==> config.mk <==
export PLATFORM = ihp-sg13g2
export DESIGN_NAME = adc_delay_aligner
export DESIGN_NICKNAME = d
export VERILOG_FILES = /design/src/rtl/adc_delay_aligner.sv
export SDC_FILE = /design/constraint.sdc
export NUM_CORES = 2
export LEC_CHECK = 0
export BUFFER_PORTS_ARGS = -buffer_cell sg13g2_buf_2
export CAP_MARGIN = 25
export CORE_MARGIN = 24
export CORE_UTILIZATION = 49
export DETAILED_ROUTE_END_ITERATION = 8
export PLACE_DENSITY = 0.74
export RECOVER_POWER = 25
export SKIP_LAST_GASP = 1
export SLEW_MARGIN = 20
export SYNTH_ARGS = -nofsm -noshare
export SYNTH_HDL_FRONTEND = slang
export SYNTH_SLANG_ARGS = --single-unit
==> constraint.sdc <==
create_clock -name clk_i -period 4.2 [get_ports clk_i]
set_input_delay 0.63 -clock clk_i [delete_from_list [all_inputs] [get_ports clk_i]]
set_output_delay 0.63 -clock clk_i [all_outputs]
set_load 0.02 [all_outputs]
==> src/rtl/adc_delay_aligner.sv <==
// ADC sample delay aligner: circular-buffer delay, offset removal with signed saturation.
// Optional peak magnitude tracker enabled by defining ADC_DELAY_ALIGNER_PEAK_EN.
module adc_delay_aligner #(
    parameter int NUM_BITS = 16,
    parameter int ADDR_W   = 8,
    parameter int MAX_DEL  = 255
) (
    input  logic                clk_i,
    input  logic                rst_ni,
    input  logic [NUM_BITS-1:0] adc_tdata_i,
    input  logic                adc_tvalid_i,
    input  logic                run_i,
    input  logic [15:0]         del_cfg_i,
    input  logic [NUM_BITS-1:0] offset_i,
    output logic [NUM_BITS-1:0] val_out_o,
    output logic                val_valid_o,
    output logic                sat_err_o,
    output logic                cfg_err_o,
`ifdef ADC_DELAY_ALIGNER_PEAK_EN
    output logic [NUM_BITS-1:0] peak_mag_o,
`endif
    output logic [1:0]          state_out_o
);

    typedef enum logic [1:0] {
        IDLE   = 2'd0,
        FILL   = 2'd1,
        STREAM = 2'd2
    } state_e;

    localparam logic signed [NUM_BITS:0] SMAX = {2'b00, {(NUM_BITS-1){1'b1}}};
    localparam logic signed [NUM_BITS:0] SMIN = {2'b11, {(NUM_BITS-1){1'b0}}};

    state_e              state_q, state_d;
    logic [ADDR_W-1:0]   wr_ptr_q, wr_ptr_d;
    logic [ADDR_W-1:0]   fill_q, fill_d;
    logic [ADDR_W-1:0]   del_q, del_d;
    logic [NUM_BITS-1:0] val_q, val_d;
    logic                vld_q, vld_d;
    logic                sat_q, sat_d;
    logic                cfg_q, cfg_d;
    logic                wr_en;

    logic [NUM_BITS-1:0] mem [2**ADDR_W];
    logic [ADDR_W-1:0]   rd_addr;
    logic [NUM_BITS-1:0] src;
    logic signed [NUM_BITS:0] diff;
    logic [NUM_BITS-1:0] clamped;
    logic                clamp_hit;
    logic                cfg_over;
    logic [ADDR_W-1:0]   del_req;

    assign cfg_over = int'(del_cfg_i) > MAX_DEL;
    assign del_req  = cfg_over ? ADDR_W'(MAX_DEL) : ADDR_W'(del_cfg_i);

    // Zero delay bypasses the buffer so the read never races the write.
    assign rd_addr = wr_ptr_q - del_q;
    assign src     = (del_q == '0) ? adc_tdata_i : mem[rd_addr];
    assign diff    = $signed({src[NUM_BITS-1], src}) - $signed({offset_i[NUM_BITS-1], offset_i});

    always_comb begin
        clamped   = diff[NUM_BITS-1:0];
        clamp_hit = 1'b0;
        if (diff > SMAX) begin
            clamped   = SMAX[NUM_BITS-1:0];
            clamp_hit = 1'b1;
        end else if (diff < SMIN) begin
            clamped   = SMIN[NUM_BITS-1:0];
            clamp_hit = 1'b1;
        end
    end

    always_comb begin
        state_d  = state_q;
        wr_ptr_d = wr_ptr_q;
        fill_d   = fill_q;
        del_d    = del_q;
        val_d    = val_q;
        vld_d    = 1'b0;
        sat_d    = sat_q;
        cfg_d    = cfg_q;
        wr_en    = 1'b0;
        case (state_q)
            IDLE: begin
                if (run_i) begin
                    del_d    = del_req;
                    cfg_d    = cfg_over;
                    sat_d    = 1'b0;
                    wr_ptr_d = '0;
                    fill_d   = '0;
                    state_d  = (del_req == '0) ? STREAM : FILL;
                end
            end
            FILL: begin
                if (!run_i) begin
                    state_d = IDLE;
                end else if (adc_tvalid_i) begin
                    wr_en    = 1'b1;
                    wr_ptr_d = wr_ptr_q + 1'b1;
                    fill_d   = fill_q + 1'b1;
                    if (fill_q + 1'b1 == del_q) state_d = STREAM;
                end
            end
            STREAM: begin
                if (!run_i) begin
                    state_d = IDLE;
                end else if (adc_tvalid_i) begin
                    wr_en    = 1'b1;
                    wr_ptr_d = wr_ptr_q + 1'b1;
                    vld_d    = 1'b1;
                    val_d    = clamped;
                    if (clamp_hit) sat_d = 1'b1;
                end
            end
            default: state_d = IDLE;
        endcase
    end

    always_ff @(posedge clk_i or negedge rst_ni) begin
        if (!rst_ni) begin
            state_q  <= IDLE;
            wr_ptr_q <= '0;
            fill_q   <= '0;
            del_q    <= '0;
            val_q    <= '0;
            vld_q    <= 1'b0;
            sat_q    <= 1'b0;
            cfg_q    <= 1'b0;
        end else begin
            state_q  <= state_d;
            wr_ptr_q <= wr_ptr_d;
            fill_q   <= fill_d;
            del_q    <= del_d;
            val_q    <= val_d;
            vld_q    <= vld_d;
            sat_q    <= sat_d;
            cfg_q    <= cfg_d;
        end
    end

    always_ff @(posedge clk_i) begin
        if (wr_en) mem[wr_ptr_q] <= adc_tdata_i;
    end

    assign val_out_o   = val_q;
    assign val_valid_o = vld_q;
    assign sat_err_o   = sat_q;
    assign cfg_err_o   = cfg_q;
    assign state_out_o = state_q;

`ifdef ADC_DELAY_ALIGNER_PEAK_EN
    logic [NUM_BITS-1:0] peak_q, peak_d;
    logic [NUM_BITS-1:0] mag;

    // Most negative value has no positive twin; it saturates to the positive maximum.
    always_comb begin
        mag = val_q;
        if (val_q[NUM_BITS-1]) begin
            mag = (val_q == SMIN[NUM_BITS-1:0]) ? SMAX[NUM_BITS-1:0] : (~val_q + 1'b1);
        end
        peak_d = peak_q;
        if (state_q == IDLE && run_i) peak_d = '0;
        else if (vld_q && mag > peak_q) peak_d = mag;
    end

    always_ff @(posedge clk_i or negedge rst_ni) begin
        if (!rst_ni) peak_q <= '0;
        else         peak_q <= peak_d;
    end

    assign peak_mag_o = peak_q;
`endif

endmodule

==> metrics.txt <==
Max clock buf depth=5; max capacitance violation total=0; final setup violation count=17; end of the critical path=val_out_o[10]$_DFFE_PN0P_; largest net degree at the start of global routing=17; chip width=around 900 µm; Buf/Inv on CP=9; Yosys top cell area share=0.563; post-synthesis sequential area ratio=0.563; nets@finish=19.1k; crit-path leading delay family=compound AO/OA/AOI/OAI gates; worst-margin pin slew=roughly 900 ps; unrepaired setup endpoints after global routing=yes; Area Growth Syn to Fin=19.5%; vias in the first global route=~130k; Worst Skew=30.6 ps; total power=around 0.12 W; GP Congestion=0.629; Largest stage delay, worst path=~280 ps; cell count after synthesis=~13k; Taps Inserted=0; Worst Hold Class=input pin to flop; crit path time final=4490 ps; Hold Slack=between 200 and 300 ps; final worst path period share=1.07; DR vias=around 130k; Worst R2R Setup Slack=-290 ps; Reg area=a little over 200000 µm²; total grt overflow=0; fin util=0.588; failing checks=fanout limit, setup timing; ANT nets after route=0; synthesis-stage register bit count=4141; die extent in y=slightly above 900 µm; Worst Path Required=approximately 4600 ps; Multi-input gate area=between 100000 and 150000 µm²; kind of critical path=flop to flop; Mapped Area=360000 µm²; max-fanout violation count=5; initial antenna violation count=30; Post-Route WL=about 880000 µm; post-DP HPWL=slightly below 700000 µm; fmax=roughly 220 MHz; largest area contributor in the netlist=dfrbpq_1; Final Worst Setup Slack=-287 ps; leak pwr=around 22000 nW; status=finished, violations left; First-pass DRT Iterations=5; global-route wire length before repair=between 1000000 and 1500000 µm; DR DRC count=0; clock slew seen by the registers of the worst setup and hold paths=about 30 ps; Final Hold Violating Endpoints=0; vias per cell=6.59; cells on worst reg2reg path=28; VDD IR max=about 8.4 mV; post-route cell area=431000 µm²; I/O Buffers=just over 70; Core ar.=between 700000 and 800000 µm²; peak fanout along the critical path=8; Synth area leaders=dfrbpq_1 (56%), mux2_1 (21%), mux4_1 (13%); Slew headroom=0.638; H-tree levels=7; area post-placement=between 300000 and 400000 µm²; WP depth=28; Clk Latency, worst-skew pair=560 ps; Final TNS setup=-4610 ps; Fillers=approximately 34k; share of layout cells above drive strength 1=0.0821; CTS Sinks=roughly 4.1k; Worst Path Arrival=just under 5000 ps; total track usage=0.134; TritonCTS buffer count=715; DRT iter0 DRCs=9084; root buf cell=buf_16; crit path capture type=flop; yosys synthesis warning count=1; startpoint type of the worst setup path=flop; CP dominant cell by count=buf_8; Post-synth top cells=dfrbpq_1 (4141), mux2_1 (4100), mux4_1 (1259), buf_1 (1158), nand2_1 (615); pwr/cell area=between 200 and 300 nW/µm²; row cnt=approximately 230; initial core utilization=0.492; Routed WL per cell=around 46 µm; IO Pins=73; count leader, synth=dfrbpq_1; r2r startpoint=del_q[2]$_DFFE_PN0P_; ys flop type=dfrbpq_1; TritonCTS clock tree=done; overall die area=about 820000 µm²; reg2reg end=val_out_o[10]$_DFFE_PN0P_; CP max-delay cell=nand4_1; max-slew violations=0; Yosys cell types=between 40 and 50; CP startpoint=del_q[2]$_DFFE_PN0P_; syn avg cell area=between 20 and 30 µm²
-- placed cells by master (no fill, tap or decap), types with 46 or more instances in the layout --
cell type / instances
a21oi_1: 76
a221oi_1: 46
a22oi_1: 70
and2_1: 65
buf_1: 1806
buf_16: 727
buf_2: 423
buf_4: 194
buf_8: 169
dfrbpq_1: 4137
inv_1: 106
mux2_1: 4098
mux4_1: 1259
nand2_1: 613
nand2b_1: 60
nand3_1: 138
nand4_1: 55
nor2_1: 149
nor3_1: 59
nor4_1: 53
o21ai_1: 359
tiehi: 4096
-- kinds of logic (layout without fill, tap and decap cells) --
kind of cell | count (synthesis) | after routing | share of synthesized area
AO/OA/AOI/OAI | 590 | 590 | 0.0163
XOR/XNOR | 54 | 54 | 0.00218
flip-flops | 4141 | 4141 | 0.563
AND/OR/NAND/NOR | 1342 | 1342 | 0.0317
buffers and inverters | 1718 | 3429 | 0.0470
multiplexers | 5359 | 5359 | 0.340
other | 1 | 4108 | 0.0000201
-- sequential cells by signal (all words and copies together) (netlist names) --
name	cells
mem	4096
val_out_o	16
del_q	8
fill_q	8
wr_ptr_q	8
state_out_o	2
cfg_err_o	1
sat_err_o	1
val_valid_o	1
-- worst min path at each step --
stage,depth (start not counted),slack [ps],startpoint,end
floorplan,2,260,mem[34][5]$_DFFE_PP_,mem[34][5]$_DFFE_PP_
global placement,2,270,mem[177][5]$_DFFE_PP_,mem[177][5]$_DFFE_PP_
detailed placement,2,280,mem[18][5]$_DFFE_PP_,mem[18][5]$_DFFE_PP_
CTS,3,50,run_i,state_out_o[1]$_DFFE_PN0P_
global route,3,90,run_i,state_out_o[1]$_DFFE_PN0P_
finish,3,270,run_i,state_out_o[1]$_DFFE_PN0P_
-- worst register-to-register path: cells and delay by family (launching register included) --
kind | cells | stage delay (ps)
compound gates | 10 | 1330
buf+inv | 9 | 1160
simple gates | 5 | 910
xor+xnor | 2 | 340
mux | 2 | 330
flops | 1 | 270
-- power breakdown --
| group | switching, W | internal [W] |
|---|---|---|
| clock network | 0.0126 | 0.0250 |
| logic | 0.0111 | 0.0153 |
| registers | 0.000147 | 0.0539 |
-- repair_timing --
item	in CTS	in global routing
endpoints found under the setup margin	17	17
resized for setup	30	34
setup buffers	29	28
pin swaps	28	48
hold buffers	0	0
-- through the flow --
step | worst slack (ps) | std cells
CTS | -117 | 19000
finish | -287 | 19000
global route | -387 | 19000
floorplan | 623 | 17300
detailed placement | -690 | 18200
global placement | -682 | 18200
-- layout make-up --
class | count | share of cell area
antenna | 12 | 0.000152
multi-input combinational | 7345 | 0.326
clock buffer | 721 | 0.0760
timing repair buffer | 2598 | 0.0558
sequential | 4141 | 0.471
tie | 4096 | 0.0690
clock inverter | 2 | 0.0000295
inverter | 108 | 0.00139
-- per-layer routing --
metal   global-route usage  wire length [µm]  up-vias
Metal3               0.227            403000     4403
Metal5             0.00599             13400        -
Metal4              0.0152             55400      473
Metal2               0.295            408000    59900
Metal1                   -                 -    60700
No activity file was read; power rests on OpenSTA's default activity.
